==> config.mk <==
export PLATFORM = ihp-sg13g2
export DESIGN_NAME = ac97_frame_tx
export DESIGN_NICKNAME = d
export VERILOG_FILES = /design/src/rtl/ac97_frame_tx_pkg.sv /design/src/rtl/ac97_cmd_holder.sv /design/src/rtl/ac97_frame_tx.sv
export SDC_FILE = /design/constraint.sdc
export NUM_CORES = 1
export LEC_CHECK = 0
export CAP_MARGIN = 20
export CORE_MARGIN = 20
export CORE_UTILIZATION = 45
export DETAILED_ROUTE_END_ITERATION = 8
export DONT_BUFFER_PORTS = 1
export HOLD_SLACK_MARGIN = 0.06
export PLACE_DENSITY = 0.65
export SLEW_MARGIN = 25
export SYNTH_ARGS = -nofsm -noshare
export SYNTH_HDL_FRONTEND = slang
export SYNTH_HIERARCHICAL = 1
export SYNTH_SLANG_ARGS = --single-unit
==> constraint.sdc <==
create_clock -name I_BITCLK -period 2.1 [get_ports I_BITCLK]
set_input_delay 0.42 -clock I_BITCLK [delete_from_list [all_inputs] [get_ports I_BITCLK]]
set_output_delay 0.42 -clock I_BITCLK [all_outputs]
set_load 0.005 [all_outputs]
==> src/rtl/ac97_frame_tx_pkg.sv <==
// ac97_frame_tx_pkg
// Shared AC'97 output-frame geometry: frame/tag/slot widths, tag bit
// positions, slot indices, the command record type and slot-packing helpers.
package ac97_frame_tx_pkg;

  localparam int AC97_FRAME_BITS = 256;
  localparam int AC97_TAG_BITS   = 16;
  localparam int AC97_SLOT_BITS  = 20;
  localparam int AC97_NUM_SLOTS  = 12;

  // Tag bit positions (bit 15 is transmitted first)
  localparam int TAG_FRAME_VALID = 15;
  localparam int TAG_CMD_ADDR    = 14;
  localparam int TAG_CMD_DATA    = 13;
  localparam int TAG_PCM_L       = 12;
  localparam int TAG_PCM_R       = 11;

  // Slot indices carried by this transmitter
  localparam int SLOT_CMD_ADDR = 1;
  localparam int SLOT_CMD_DATA = 2;
  localparam int SLOT_PCM_L    = 3;
  localparam int SLOT_PCM_R    = 4;

  // Slots 5..12 are always transmitted as zero
  localparam int UNUSED_SLOT_BITS = (AC97_NUM_SLOTS - SLOT_PCM_R) * AC97_SLOT_BITS;

  typedef logic [7:0]                  cnt_t;
  typedef logic [AC97_FRAME_BITS-1:0]  frame_t;
  typedef logic [AC97_TAG_BITS-1:0]    tag_t;
  typedef logic [AC97_SLOT_BITS-1:0]   slot_t;

  localparam cnt_t CNT_LAST = 8'd255;
  localparam cnt_t SYNC_END = 8'd16;

  typedef struct packed {
    logic        rw;     // 1 = register read
    logic [6:0]  addr;
    logic [15:0] data;
  } ac97_cmd_t;

  // Slot 1: read/write flag, register index, then 12 reserved zero bits
  function automatic slot_t cmd_addr_slot(input ac97_cmd_t c);
    return {c.rw, c.addr, 12'h000};
  endfunction

  // Slot 2: 16-bit write data left-justified in the 20-bit slot
  function automatic slot_t cmd_data_slot(input ac97_cmd_t c);
    return {c.data, 4'h0};
  endfunction

endpackage

==> src/rtl/ac97_cmd_holder.sv <==
// ac97_cmd_holder
// One-deep codec command holding register with valid/ready handshake.
// Ports:
//   clk_i, rst_ni   - bit clock, asynchronous active-low reset
//   cmd_valid_i     - upstream offers cmd_i
//   cmd_i           - command record (rw/addr/data)
//   clear_i         - frame capture edge; empties the register if it is full
//   cmd_ready_o     - register empty, a command may be accepted
//   pending_o       - register full, command waits for the next capture edge
//   cmd_o           - held command record
module ac97_cmd_holder
  import ac97_frame_tx_pkg::*;
(
  input  logic      clk_i,
  input  logic      rst_ni,
  input  logic      cmd_valid_i,
  input  ac97_cmd_t cmd_i,
  input  logic      clear_i,
  output logic      cmd_ready_o,
  output logic      pending_o,
  output ac97_cmd_t cmd_o
);

  logic      pending_q, pending_d;
  logic      accept;
  ac97_cmd_t cmd_q;

  assign accept = cmd_valid_i & ~pending_q;

  // Accept can only happen while empty, so accept and clear never
  // conflict: a capture with an empty register leaves the new command
  // pending for the following frame.
  always_comb begin
    pending_d = pending_q;
    if (accept) begin
      pending_d = 1'b1;
    end else if (clear_i) begin
      pending_d = 1'b0;
    end
  end

  always_ff @(posedge clk_i or negedge rst_ni) begin
    if (!rst_ni) begin
      pending_q <= 1'b0;
    end else begin
      pending_q <= pending_d;
    end
  end

  // Command fields are only observed while pending, so they carry no reset
  always_ff @(posedge clk_i) begin
    if (accept) begin
      cmd_q <= cmd_i;
    end
  end

  assign cmd_ready_o = ~pending_q;
  assign pending_o   = pending_q;
  assign cmd_o       = cmd_q;

endmodule

==> src/rtl/ac97_frame_tx.sv <==
// ac97_frame_tx
// Serializes one 256-bit AC'97 output frame per frame period onto SYNC /
// SDATA_OUT. Slots 3/4 carry a stereo 20-bit PCM pair, slots 1/2 an optional
// codec register command from a one-deep holding register.
// Ports:
//   I_BITCLK        - codec bit clock (only clock)
//   I_RESET_L       - asynchronous active-low reset
//   I_PCM_EN        - transmit and mark valid slots 3/4
//   I_LEFT_SAMPLE   - left PCM sample, two's complement
//   I_RIGHT_SAMPLE  - right PCM sample, two's complement
//   I_CMD_VALID/RW/ADDR/DATA, O_CMD_READY - command handshake
//   O_STROBE        - one-cycle pulse at cnt 0, samples just captured
//   O_SYNC          - high for cnt 0..15
//   O_SDATA         - serial frame data, MSB first
module ac97_frame_tx
  import ac97_frame_tx_pkg::*;
(
  input  logic                I_BITCLK,
  input  logic                I_RESET_L,
  input  logic                I_PCM_EN,
  input  logic signed [19:0]  I_LEFT_SAMPLE,
  input  logic signed [19:0]  I_RIGHT_SAMPLE,
  input  logic                I_CMD_VALID,
  input  logic                I_CMD_RW,
  input  logic [6:0]          I_CMD_ADDR,
  input  logic [15:0]         I_CMD_DATA,
  output logic                O_CMD_READY,
  output logic                O_STROBE,
  output logic                O_SYNC,
  output logic                O_SDATA
);

  cnt_t      cnt_q, cnt_d;
  logic      sync_q, sync_d;
  logic      strobe_q, strobe_d;
  frame_t    shift_q, shift_d;
  frame_t    frame;
  tag_t      tag;
  slot_t     slot_cmd_addr, slot_cmd_data, slot_pcm_l, slot_pcm_r;
  logic      capture;
  logic      cmd_pending;
  ac97_cmd_t cmd_in, cmd_held;

  // The edge leaving cnt 255 starts a new frame and loads the shifter
  assign capture = (cnt_q == CNT_LAST);
  assign cmd_in  = {I_CMD_RW, I_CMD_ADDR, I_CMD_DATA};

  ac97_cmd_holder u_cmd_holder (
    .clk_i       (I_BITCLK),
    .rst_ni      (I_RESET_L),
    .cmd_valid_i (I_CMD_VALID),
    .cmd_i       (cmd_in),
    .clear_i     (capture),
    .cmd_ready_o (O_CMD_READY),
    .pending_o   (cmd_pending),
    .cmd_o       (cmd_held)
  );

  // Frame assembly from the pre-edge pending state and the live sample inputs
  always_comb begin
    tag                  = '0;
    tag[TAG_FRAME_VALID] = cmd_pending | I_PCM_EN;
    tag[TAG_CMD_ADDR]    = cmd_pending;
    tag[TAG_CMD_DATA]    = cmd_pending & ~cmd_held.rw;
    tag[TAG_PCM_L]       = I_PCM_EN;
    tag[TAG_PCM_R]       = I_PCM_EN;

    slot_cmd_addr = cmd_pending ? cmd_addr_slot(cmd_held) : '0;
    slot_cmd_data = (cmd_pending && !cmd_held.rw) ? cmd_data_slot(cmd_held) : '0;
    slot_pcm_l    = I_PCM_EN ? slot_t'(I_LEFT_SAMPLE)  : '0;
    slot_pcm_r    = I_PCM_EN ? slot_t'(I_RIGHT_SAMPLE) : '0;

    frame = {tag, slot_cmd_addr, slot_cmd_data, slot_pcm_l, slot_pcm_r,
             {UNUSED_SLOT_BITS{1'b0}}};
  end

  // Outputs are decoded from the next count so they line up with the bit
  // that shift_q presents in the same cycle.
  always_comb begin
    cnt_d    = cnt_q + 8'd1;
    sync_d   = (cnt_d < SYNC_END);
    strobe_d = (cnt_d == '0);
    shift_d  = capture ? frame : {shift_q[AC97_FRAME_BITS-2:0], 1'b0};
  end

  always_ff @(posedge I_BITCLK or negedge I_RESET_L) begin
    if (!I_RESET_L) begin
      cnt_q    <= CNT_LAST;
      sync_q   <= 1'b0;
      strobe_q <= 1'b0;
      shift_q  <= '0;
    end else begin
      cnt_q    <= cnt_d;
      sync_q   <= sync_d;
      strobe_q <= strobe_d;
      shift_q  <= shift_d;
    end
  end

  assign O_SYNC   = sync_q;
  assign O_STROBE = strobe_q;
  assign O_SDATA  = shift_q[AC97_FRAME_BITS-1];

endmodule
==> ihp-sg13g2_excerpts/config.mk <==
# Excerpt of ihp-sg13g2/config.mk
# The design's config.mk overrides what is set with ?=.
export DONT_USE_CELLS += \
sg13g2_lgcp_1 \
sg13g2_sighold \
sg13g2_slgcp_1 \
sg13g2_dfrbp_2
export IO_PLACER_V ?= Metal2
export IO_PLACER_H ?= Metal3
export MIN_ROUTING_LAYER    ?= Metal2
export MAX_ROUTING_LAYER    ?= Metal5
==> ihp-sg13g2_excerpts/tech.lef <==
# Excerpt of ihp-sg13g2/lef/sg13g2_tech.lef
LAYER Metal2
  TYPE ROUTING ;
  DIRECTION VERTICAL ;
  PITCH 0.48 ;
  WIDTH 0.20 ;
END Metal2
LAYER Metal3
  TYPE ROUTING ;
  DIRECTION HORIZONTAL ;
  PITCH 0.42 ;
  WIDTH 0.20 ;
END Metal3
LAYER Metal4
  TYPE ROUTING ;
  DIRECTION VERTICAL ;
  PITCH 0.48 ;
  WIDTH 0.20 ;
END Metal4
LAYER Metal5
  TYPE ROUTING ;
  DIRECTION HORIZONTAL ;
  PITCH 0.42 ;
  WIDTH 0.20 ;
END Metal5
# Excerpt of ihp-sg13g2/lef/sg13g2_stdcell.lef
SITE CoreSite
  CLASS CORE ;
  SIZE 0.48 BY 3.78 ;
END CoreSite
==> ihp-sg13g2_excerpts/setRC.tcl <==
# Excerpt of ihp-sg13g2/setRC.tcl
# kohm/um and pF/um, for estimates until the routed wires are extracted.
set_layer_rc -layer Metal2 -resistance 2.53519E-03 -capacitance 1.69121E-04
set_layer_rc -layer Metal3 -resistance 1.54329E-03 -capacitance 1.82832E-04
set_layer_rc -layer Metal4 -resistance 6.31424E-04 -capacitance 1.66454E-04
set_layer_rc -layer Metal5 -resistance 6.84051E-04 -capacitance 8.57431E-05
set_wire_rc -signal -resistance 2.07259E-03 -capacitance 1.73072E-04
set_wire_rc -clock -resistance 2.48603E-03 -capacitance 1.44812E-04
==> ihp-sg13g2_excerpts/cells.lib <==
/* Parts of the Liberty data used for synthesis and timing (excerpt, values as in the source). It
   holds, for a selection of cell families, the type with the most instances after synthesis of run
   1. Some cells of the worst setup path after synthesis of run 1 are included. Delay tables are
   given for some arcs of that path. Everything else is left out. */
/* ihp-sg13g2/lib/sg13g2_stdcell_typ_1p20V_25C.lib */
library (sg13g2_stdcell_typ_1p20V_25C) {
  delay_model : table_lookup;
  capacitive_load_unit (1,pf);
  leakage_power_unit : "1pW";
  time_unit : "1ns";
  voltage_unit : "1V";
  nom_temperature : 25;
  nom_voltage : 1.2;
  operating_conditions (sg13g2_stdcell_typ_1p20V_25C) {
    process : 1;
    temperature : 25;
    voltage : 1.2;
  }
  lu_table_template (TIMING_DELAY_7x7ds1) {
    variable_1 : input_net_transition;
    variable_2 : total_output_net_capacitance;
  }
  cell (sg13g2_and2_1) {
    area : 9.072;
    cell_leakage_power : 137.61;
    pin (X) {
      direction : "output";
      function : "(A*B)";
    }
    pin (A) {
      direction : "input";
      capacitance : 0.00254256;
    }
    pin (B) {
      direction : "input";
      capacitance : 0.00253612;
    }
  }
  cell (sg13g2_dfrbpq_1) {
    area : 48.9888;
    cell_leakage_power : 510.516;
    pin (Q) {
      direction : "output";
      function : "IQ";
    }
    pin (CLK) {
      direction : "input";
      capacitance : 0.00276968;
    }
    pin (D) {
      direction : "input";
      capacitance : 0.00141962;
    }
    pin (RESET_B) {
      direction : "input";
      capacitance : 0.00508666;
    }
    ff (IQ,IQN) {
      clear : "RESET_B'";
      clocked_on : "CLK";
      next_state : "D";
    }
  }
  cell (sg13g2_inv_2) {
    area : 7.2576;
    pin (Y) {
      direction : "output";
      function : "!(A)";
      timing () {
        related_pin : "A";
        timing_sense : negative_unate;
        timing_type : combinational;
        cell_rise (TIMING_DELAY_7x7ds1) {
          index_1 ("0.0186, 0.0966, 0.174, 0.3294, 0.6408, 1.263, 2.5074");
          index_2 ("0.001, 0.0468, 0.078, 0.1296, 0.216, 0.36, 0.6");
          values ( \
            "0.0178818, 0.0843021, 0.127549, 0.198992, 0.318416, 0.517816, 0.849262", \
            "0.0336635, 0.126716, 0.171697, 0.243441, 0.362913, 0.562381, 0.893961", \
            "0.0413265, 0.160105, 0.210484, 0.285225, 0.40538, 0.604393, 0.936297", \
            "0.0504743, 0.212087, 0.275556, 0.362528, 0.490817, 0.692684, 1.02415", \
            "0.0607632, 0.287058, 0.372857, 0.486796, 0.641531, 0.862875, 1.20346", \
            "0.0707555, 0.383972, 0.507, 0.661913, 0.86813, 1.14253, 1.5285", \
            "0.0768273, 0.504002, 0.678295, 0.903117, 1.18919, 1.56176, 2.05379" \
          );
        }
      }
    }
    pin (A) {
      direction : "input";
      capacitance : 0.00567488;
    }
  }
  cell (sg13g2_mux2_1) {
    area : 18.144;
    cell_leakage_power : 246.339;
    pin (X) {
      direction : "output";
      function : "(!S*A0)+(S*A1)";
    }
    pin (A0) {
      direction : "input";
      capacitance : 0.00278055;
    }
    pin (A1) {
      direction : "input";
      capacitance : 0.00288461;
    }
    pin (S) {
      direction : "input";
      capacitance : 0.00505031;
    }
  }
  cell (sg13g2_nand2_2) {
    area : 10.8864;
    pin (Y) {
      direction : "output";
      function : "!(A*B)";
      timing () {
        related_pin : "A";
        timing_sense : negative_unate;
        timing_type : combinational;
        cell_fall (TIMING_DELAY_7x7ds1) {
          index_1 ("0.0186, 0.0966, 0.174, 0.3294, 0.6408, 1.263, 2.5074");
          index_2 ("0.001, 0.0468, 0.078, 0.1296, 0.216, 0.36, 0.6");
          values ( \
            "0.027759, 0.128487, 0.194985, 0.3049, 0.488909, 0.795165, 1.30555", \
            "0.0486642, 0.169885, 0.237191, 0.347275, 0.531201, 0.837848, 1.34838", \
            "0.0604594, 0.205843, 0.277278, 0.388975, 0.572965, 0.879277, 1.39052", \
            "0.0763355, 0.262417, 0.345925, 0.467489, 0.655471, 0.962134, 1.4726", \
            "0.099341, 0.346731, 0.452737, 0.598365, 0.809961, 1.12933, 1.64114", \
            "0.131764, 0.467953, 0.607116, 0.796369, 1.05556, 1.42464, 1.97195", \
            "0.178595, 0.631576, 0.82412, 1.07624, 1.41814, 1.88283, 2.53313" \
          );
        }
      }
    }
    pin (A) {
      direction : "input";
      capacitance : 0.00559162;
    }
    pin (B) {
      direction : "input";
      capacitance : 0.00571313;
    }
  }
  cell (sg13g2_o21ai_1) {
    area : 9.072;
    cell_leakage_power : 126.64;
    pin (Y) {
      direction : "output";
      function : "!((A1+A2)*B1)";
    }
    pin (A1) {
      direction : "input";
      capacitance : 0.00337155;
    }
    pin (A2) {
      direction : "input";
      capacitance : 0.0033406;
    }
    pin (B1) {
      direction : "input";
      capacitance : 0.00320963;
    }
  }
}
; The excerpt's cells in the synthesized netlist of run 1
[synth_cell_usage]
columns = cell, count, total_area_um2
row1 = dfrbpq_1, 131, 6417.5
row2 = and2_1, 74, 671.3
row3 = mux2_1, 70, 1270.1
row4 = o21ai_1, 18, 163.3
row5 = nand2_2, 1, 10.9
row6 = inv_2, 1, 7.3
row7 = types not in the excerpt (21), 85, 934.4
row8 = all cells, 380, 9474.8

; Cell delays on the worst setup path before layout of run 1
; No wires, ideal clock.
[synth_launch]
path_type = register to register
launch_clock_arrival_ns = 0.0000
[synth_arcs]
columns = cell, arc, edge_in_out, input_slew_ns, fanout, output_load_pF, cell_delay_ns
row1 = dfrbpq_1, CLK->Q, rise->fall, 0.0000, 6, 0.0231, 0.1995
row2 = nor4_2, A->Y, fall->rise, 0.0779, 10, 0.0328, 0.3219
row3 = nand2_2, A->Y, rise->fall, 0.3312, 5, 0.0173, 0.1427
row4 = inv_2, A->Y, fall->rise, 0.1116, 4, 0.0118, 0.0584
row5 = buf_4, A->X, rise->rise, 0.0475, 10, 0.0449, 0.1223
row6 = buf_2, A->X, rise->rise, 0.0615, 10, 0.0359, 0.1306
row7 = mux2_1, S->X, rise->fall, 0.0835, 1, 0.0014, 0.1677
[synth_path_end]
t_arrival_ns = 1.1430
required_time_ns = 1.9777
path_slack_ns = 0.8347

==> impl_metrics.ini, run 1 <==
[detailed_routing]
drt-total-wl_mm = 13.4
routedLengthmetal2_mm = 7.74
drtPass1Iterations = 4
avgViaCountPerCell = 5.90
routed.top_layer = Metal4
metal3WireLength_mm = 5.56
ant_nets = 0
post-route-drc-count = 0
vias = 2691
metal4_length_um = 51
avgRoutedWirePerCell_um = 29.3
drtIter0Drc = 77

[global_route]
grt_max_degree = 108
antenna_found_initial = 0
grt_remaining_overflow = 0
grt_pass1_vias = 3073
grt_usage = 0.0558
grt_pass1_wl_mm = 21.2

[timing]
fin_skew_ps = 8.35
setup_viol = 0
fin_setup_tns_ps = 0
period_needed_ps = 1620
fmax_mhz = 618
setup_slack_ps = 481
rsz0062_at_grt = false
drv_fanout = 1
final_max_slew_viol_count = 0
finalHoldViolCount = 0
max-slew-margin-rel = 0.864
tightest_slew_ps = 340
timing.final.crit_share = 0.771

[floorplanning]
taps = 0
die_w_um = 185
core.rowCount = 37
fp.dieH_um = 185
core-area_mm2 = 0.0202
io_pins = 72
start_util = 0.469
die_area_mm2 = 0.0343

[yosys]
synth_area_leader_cell = dfrbpq_1
netlist_area_mm2 = 0.00947
post_synth_inst_count = 380
ys_seq_area_frac = 0.677
synth.most_common_cell = dfrbpq_1
synth_commonest_cells = dfrbpq_1 (131), and2_1 (74), mux2_1 (70)
yosysTopAreaCellShare = 0.677
ys_warn_count = 4
ys_seq_elements = 131
yosys-top-cells-area = dfrbpq_1 (68%), mux2_1 (13%), and2_1 (7.1%), nand4_1 (2.0%), o21ai_1 (1.7%)
ys.flop_type = dfrbpq_1
synth_cell_types = 27
avgSynthCellArea_um2 = 24.9

[placed_design]
port_buffers = 0
gp_congestion = 0.493
place_ws_ps = 472
dp_cells = 404
hpwl_mm = 8.90

[power_and_ir_drop]
p_comb_frac = 0.031
fin_total_pwr_w = 0.00706
p_int_w = 0.00604
power_density_mw_per_mm2 = 638
p_leak_nw = 662
swShare = 0.145
switchingPower_w = 0.00102
ir_drop_mv = 4.95
p_seq_frac = 0.525
p_clk_frac = 0.443

[run]
cap_violations = 0

[worst_setup_path]
cp.arrival_ps = 1860
startpoint = cnt_q[0]$_DFF_PN1_
endpoint_kind = flop
worst_r2r_path_depth = 6
crit_type = reg2reg
startpoint_type = flop
r2r-start = cnt_q[0]$_DFF_PN1_
required_ps = 2340
r2r-end = shift_q[236]$_DFF_PN0_
r2r_slack_ps = 480
crit_fanout = 8

[clocking]
cts_tree = done
clockBufferDepth = 3
cts_sinks = 131
hold_buffers = 0
clk_latency_ps = 360
post-cts-setup-buffers = 0
ctsHtreeMaxLevel = 5
numCtsBuffers = 49
root_buffer = buf_8
cts_resized = 0
clk_pin_slew_worst_paths_ps = 30

[final_layout]
syn_to_final_growth_pct = 16.7
layout.cells.non_filler = 456
nNetsFinal = 523
n_antenna_cell = 0
drive_above_1_share = 0.134

[run_status]
outcome = finished with violations
violations = fanout limit

[hold_path]
hold_class = in2async
stage by stage:
step	area [µm²]	hold WS [ps]	utilization
2_1_floorplan	9640	244	-
3_3_place_gp	9540	247	0.472
3_5_place_dp	9540	248	0.472
4_1_cts	11100	152	0.547
5_1_grt	11100	146	0.547
6_report	11100	165	0.547
layout make-up:
class | instances | area, µm²
tie | 24 | 174
fill | 1007 | 9150
sequential | 131 | 6420
multi-input combinational | 207 | 2670
clock inverter | 3 | 16.3
timing repair buffer | 23 | 171
clock buffer | 49 | 1500
inverter | 19 | 105
power by group through the flow:
stage	clock network [W]	registers (W)	logic [W]
finish	0.00313	0.00371	0.000220
global route	0.00330	0.00373	0.000247
CTS	0.00317	0.00371	0.000223
detailed placement	0	0.00374	0.000219
global placement	0	0.00374	0.000216
floorplan	0	0.00370	0.000205
kinds of logic after synthesis:
| family | after synthesis | share of synthesized area |
|---|---|---|
| xor+xnor | 6 | 0.00919 |
| buf+inv | 41 | 0.0402 |
| flops | 131 | 0.677 |
| other cells | 1 | 0.000766 |
| compound gates | 20 | 0.0191 |
| simple gates | 106 | 0.109 |
| mux | 75 | 0.145 |
layer usage:
metal   global-route usage  vias up
Metal3              0.0838        4
Metal1                   -     1510
Metal2               0.147     1177
Metal5                   0        -
Metal4                   0        0
how the worst max path moves through the flow:
stage / end / slack [ps] / cells past startpoint
finish: shift_q[236]$_DFF_PN0_ / 480 / 6
CTS: shift_q[236]$_DFF_PN0_ / 460 / 6
global placement: shift_q[233]$_DFF_PN0_ / 560 / 6
global route: shift_q[234]$_DFF_PN0_ / 320 / 6
detailed placement: shift_q[237]$_DFF_PN0_ / 470 / 6
floorplan: shift_q[253]$_DFF_PN0_ / 830 / 6
registers in the layout (all words and copies together) (netlist names):
name,flops
O_STROBE,1
cnt_q,8
u_cmd_holder/cmd_o,24
shift_q,96
O_SYNC,1
u_cmd_holder/pending_o,1
critical path, stage by stage, from the launching register on:
cell and delay [ps]:
dfrbpq_1 230, nor4_2 340, nand2_2 150, inv_2 140
buf_1 200, buf_1 240, mux2_1 210
cells in the final DEF (no fill, tap or decap), types with 2 or more instances in the layout:
cell type,instances
inv_1,21
xnor2_1,2
buf_16,16
mux2_1,70
buf_1,21
nor2_1,2
nor4_2,2
xor2_1,4
nand2b_1,3
mux2_2,5
buf_8,33
nor3_1,2
nand4_1,17
o21ai_1,18
tiehi,24
and2_1,74
dfrbpq_1,131
a21oi_1,2
buf_2,2
(Power assumes the default switching activity.)
==> run 2: changes to the inputs <==
==> constraint.sdc (replaced) <==
create_clock -name I_BITCLK -period 1.6 [get_ports I_BITCLK]
set_input_delay 0.32 -clock I_BITCLK [delete_from_list [all_inputs] [get_ports I_BITCLK]]
set_output_delay 0.32 -clock I_BITCLK [all_outputs]
set_load 0.005 [all_outputs]
==> run 2 against run 1 <==
  * Power increased by 32%
  * Sequential share of layout area is 1.9 points lower
  * The flow still finishes with violations (fanout limit)
  * Core utilization rose by 1.9 points
  * Global-route usage about the same
  * Via count up 5.1%
  * Fmax rose by 13%
  * Critical path depth unchanged
  * Flip-flop and latch count stayed put
  * Wire length grew 1.5%
  * First-iteration DRC count grew 30%
  * Final cell count up 5.5%
  * Combinational power is 45% higher
==> impl_metrics.ini, run 2 (same netlist as run 1, synthesis figures left out) <==
[timing]
fin_skew_ps = 6.89
fin_setup_tns_ps = 0
finalHoldViolCount = 0
period_needed_ps = 1430
max-slew-margin-rel = 0.869
drv_fanout = 1
fmax_mhz = 699
holdWs_ps = 69.2
tightest_slew_ps = 328
setup_slack_ps = 169
setup_viol = 0
final_max_slew_viol_count = 0
rsz0062_at_grt = false
timing.final.crit_share = 0.895

[detailed_routing]
drtIter0Drc = 100
post-route-drc-count = 0
avgViaCountPerCell = 5.88
ant_nets = 0
avgRoutedWirePerCell_um = 28.2
drt-total-wl_mm = 13.6
vias = 2828
drtPass1Iterations = 4

[placed_design]
hpwl_mm = 8.80
placedInstanceArea_mm2 = 0.00957
place_ws_ps = 175
dp_cells = 408
gp_congestion = 0.487
port_buffers = 0

[final_layout]
nNetsFinal = 548
layout_commonest_cell = dfrbpq_1
syn_to_final_growth_pct = 20.7
largest_register_ffs = 96
final_cell_mix = dfrbpq_1 (131), and2_1 (74), mux2_1 (70)
fill_cells = 975
postLayoutCellArea_mm2 = 0.0114
n_antenna_cell = 0
regMostFlops = shift_q
layout.cells.non_filler = 481
drive_above_1_share = 0.131

[clocking]
clockBufferDepth = 3
ctsHtreeMaxLevel = 5
cts_sinks = 131
cts_tree = done
root_buffer = buf_8
post-cts-setup-buffers = 0
clk_pin_slew_worst_paths_ps = 30
clk_latency_ps = 360
numCtsBuffers = 49

[power_and_ir_drop]
ir_drop_mv = 6.56
p_leak_nw = 649
power_density_mw_per_mm2 = 814

[floorplanning]
taps = 0
io_pins = 72
core-area_mm2 = 0.0202
start_util = 0.469
die_area_mm2 = 0.0343
core.rowCount = 37
die_w_um = 185
fp.dieH_um = 185

[worst_setup_path]
required_ps = 1840
crit_fanout = 7
startpoint_type = flop
crit_type = reg2reg
cp.arrival_ps = 1670
endpoint_kind = flop

[global_route]
grt_pass1_vias = 3202
grt_max_degree = 108
grt_pass1_wl_mm = 21.3
grt_remaining_overflow = 0
antenna_found_initial = 0
grt_usage = 0.0557

[run_status]
violations = fanout limit
outcome = finished with violations

[run]
cap_violations = 0

[hold_path]
hold_class = in2async
run 2: changes by cell type in the layout (fill, tap and decap cells not counted), sizes merged:
cell / previous run / this run
dlygate4sd3: 0 / 21
buf: 72 / 76
run 2: report_power, final:
group / switching (W) / internal, W
combinational: 0.000101 / 0.000218
sequential: 0.0000914 / 0.00477
clock: 0.00116 / 0.00296
run 2: repair_timing:
action / CTS / global route
resized for setup: 0 / 0
hold buffers: 2 / 19
endpoints found under the hold margin: 1 / 19
run 2: per-stage QoR:
step / total power (W) / utilization
4_1_cts: 0.00933 / 0.550
3_5_place_dp: 0.00518 / 0.474
2_1_floorplan: 0.00513 / -
5_1_grt: 0.00958 / 0.566
3_3_place_gp: 0.00518 / 0.474
6_report: 0.00931 / 0.566
run 2: path summary, 6_finish.rpt:
check | endpoint | startpoint | slack (ps) | cells past startpoint
min in group I_BITCLK | u_cmd_holder/cmd_o[10]$_DFFE_PP_ | I_CMD_DATA[10] | 90 | 1
setup reg to reg | shift_q[168]$_DFF_PN0_ | cnt_q[5]$_DFF_PN1_ | 170 | 6
hold / removal | shift_q[179]$_DFF_PN0_ | I_RESET_L | 70 | 0
max in group asynchronous | cnt_q[1]$_DFF_PN1_ | I_RESET_L | 1450 | 0
hold reg to reg | shift_q[227]$_DFF_PN0_ | shift_q[226]$_DFF_PN0_ | 250 | 1
setup / recovery | shift_q[168]$_DFF_PN0_ | cnt_q[5]$_DFF_PN1_ | 170 | 6
run 2: metal layers:
layer,vias to the layer above,track usage,wire length (µm)
Metal3,2,0.0835,5560
Metal1,1560,-,-
Metal5,-,0,0
Metal2,1266,0.146,7990
Metal4,0,0,5
run 2: cell type report:
type / instances / area, µm² / area share
timing repair buffer: 48 / 546 / 0.0478
clock inverter: 3 / 16.3 / 0.00143
inverter: 19 / 105 / 0.00920
clock buffer: 49 / 1500 / 0.132
tie: 24 / 174 / 0.0152
sequential: 131 / 6420 / 0.561
multi-input combinational: 207 / 2670 / 0.233
run 2: worst max-delay path, cell delays in order, from the launching register on:
cell,delay [ps]
dfrbpq_1,220
nor4_2,270
nand2_2,170
inv_2,90
buf_2,140
buf_1,210
mux2_1,210
==> run 3: changes to the inputs <==
--- a/config.mk
+++ b/config.mk
@@ -5,13 +5,13 @@
 export SDC_FILE = /design/constraint.sdc
 export NUM_CORES = 1
 export LEC_CHECK = 0
+export BUFFER_PORTS_ARGS = -buffer_cell sg13g2_buf_1
 export CAP_MARGIN = 20
 export CORE_MARGIN = 20
-export CORE_UTILIZATION = 45
+export CORE_UTILIZATION = 35
 export DETAILED_ROUTE_END_ITERATION = 8
-export DONT_BUFFER_PORTS = 1
 export HOLD_SLACK_MARGIN = 0.06
-export PLACE_DENSITY = 0.65
+export PLACE_DENSITY = 0.56
 export SLEW_MARGIN = 25
 export SYNTH_ARGS = -nofsm -noshare
 export SYNTH_HDL_FRONTEND = slang
==> run 3 against run 2 <==
  * The flow still finishes with violations (fanout limit)
  * Global-route usage decreased by 0.71 points
  * Clock power hardly changed
  * Flip-flop and latch count stayed put
  * Critical path depth is the same
==> impl_metrics.ini, run 3 (same netlist as run 1, synthesis figures left out) <==
[floorplanning]
die_w_um = 205
start_util = 0.364
core-area_mm2 = 0.0261
io_pins = 72
core.rowCount = 42
die_area_mm2 = 0.0418
taps = 0
fp.dieH_um = 205

[placed_design]
gp_congestion = 0.492
port_buffers = 71
placedInstanceArea_mm2 = 0.0104
hpwl_mm = 10.4
place_ws_ps = 236

[run]
cap_violations = 0

[timing]
tightest_slew_ps = 227
final_max_slew_viol_count = 0
period_needed_ps = 1350
finalHoldViolCount = 0
setup_slack_ps = 251
rsz0062_at_grt = false
fin_setup_tns_ps = 0
max-slew-margin-rel = 0.910
drv_fanout = 1
timing.final.crit_share = 0.843
fmax_mhz = 741
fin_skew_ps = 7.61
setup_viol = 0

[final_layout]
layout_commonest_cell = dfrbpq_1
n_antenna_cell = 0
drive_above_1_share = 0.133
syn_to_final_growth_pct = 25.9
nNetsFinal = 625
postLayoutCellArea_mm2 = 0.0119
largest_register_ffs = 96
regMostFlops = shift_q
final_cell_mix = dfrbpq_1 (131), buf_1 (110), and2_1 (74)

[detailed_routing]
routedLengthmetal2_mm = 8.32
vias = 3030
metal3WireLength_mm = 5.66
ant_nets = 0
drtPass1Iterations = 4
post-route-drc-count = 0
metal4_length_um = 278
avgRoutedWirePerCell_um = 25.5
drtIter0Drc = 91
drt-total-wl_mm = 14.3
avgViaCountPerCell = 5.43

[power_and_ir_drop]
switchingPower_w = 0.00140
fin_total_pwr_w = 0.00937
p_clk_frac = 0.439
p_comb_frac = 0.042
power_density_mw_per_mm2 = 785
p_seq_frac = 0.519
swShare = 0.150
p_leak_nw = 974
p_int_w = 0.00797
ir_drop_mv = 11.0

[clocking]
numCtsBuffers = 49
root_buffer = buf_8
clk_latency_ps = 370
hold_buffers = 0
cts_resized = 0
post-cts-setup-buffers = 0
ctsHtreeMaxLevel = 5
clk_pin_slew_worst_paths_ps = 30
cts_sinks = 131
cts_tree = done
clockBufferDepth = 3

[worst_setup_path]
cp.arrival_ps = 1590
r2r-end = shift_q[190]$_DFF_PN0_
slowest_stage = dfrbpq_1
crit_chain = nor4_2 -> nand2_2 -> inv_2 -> buf_8 -> buf_1 -> mux2_1
required_ps = 1840
crit_type = reg2reg
crit_fanout = 8
r2r-start = cnt_q[4]$_DFF_PN1_
startpoint_type = flop
endpoint_kind = flop
r2r_slack_ps = 250
slowest_delay_ps = 230
worst_r2r_path_depth = 6

[global_route]
grt_usage = 0.0486
grt_pass1_vias = 3440
grt_max_degree = 17
antenna_found_initial = 0
grt_pass1_wl_mm = 23.1
grt_remaining_overflow = 0

[hold_path]
hold_class = in2reg
whs_endpoint = shift_q[160]$_DFF_PN0_
worstHoldStart = I_RIGHT_SAMPLE[0]
min_delay_path_depth = 2

[run_status]
outcome = finished with violations
violations = fanout limit
[run 3: changes by cell type in the layout (fill, tap and decap cells not counted)]
| cell | before | now |
|---|---|---|
| buf_1 | 23 | 110 |
| buf_2 | 4 | 6 |
| buf_4 | 0 | 2 |
| buf_8 | 33 | 40 |
| dlygate4sd3_1 | 21 | 0 |
[run 3: worst max path at each step]
stage / startpoint / depth (start not counted) / endpoint
after global placement: cnt_q[0]$_DFF_PN1_ / 7 / shift_q[207]$_DFF_PN0_
after global routing: cnt_q[4]$_DFF_PN1_ / 7 / shift_q[209]$_DFF_PN0_
after floorplan: cnt_q[0]$_DFF_PN1_ / 6 / shift_q[253]$_DFF_PN0_
after CTS: cnt_q[0]$_DFF_PN1_ / 6 / shift_q[197]$_DFF_PN0_
after detailed placement: cnt_q[0]$_DFF_PN1_ / 6 / shift_q[233]$_DFF_PN0_
final: cnt_q[4]$_DFF_PN1_ / 6 / shift_q[190]$_DFF_PN0_
[run 3: final cells by class]
type	count	area (µm²)
clock buffer	49	1500
clock inverter	3	16.3
fill	1476	14100
inverter	19	105
multi-input combinational	207	2670
sequential	131	6420
tie	24	174
timing repair buffer	125	1050
[run 3: metrics by stage]
step,hold slack (ps),std cells,util
final,133,558,0.458
after global routing,107,558,0.458
after CTS,113,558,0.458
after detailed placement,247,506,0.400
after global placement,244,506,0.400
after floorplan,244,403,-
[run 3: power by group through the flow]
stage | logic [W] | clock network, W | registers [W]
global placement | 0.000389 | 0 | 0.00490
detailed placement | 0.000395 | 0 | 0.00490
global route | 0.000441 | 0.00434 | 0.00489
finish | 0.000392 | 0.00412 | 0.00486
CTS | 0.000398 | 0.00418 | 0.00487
floorplan | 0.000269 | 0 | 0.00486
[run 3: metal layers]
| metal | global-route usage | share of wire | vias up |
|---|---|---|---|
| Metal1 | - | - | 1725 |
| Metal2 | 0.131 | 0.58 | 1280 |
| Metal3 | 0.0692 | 0.40 | 25 |
| Metal4 | 0.00106 | 0.020 | 0 |
| Metal5 | 0 | 0 | - |
[run 3: critical path: cells and delay by family (launching register included)]
| family | cells | cell delay [ps] |
|---|---|---|
| multiplexers | 1 | 210 |
| AND/OR/NAND/NOR | 2 | 390 |
| flip-flops | 1 | 230 |
| buffers and inverters | 3 | 390 |
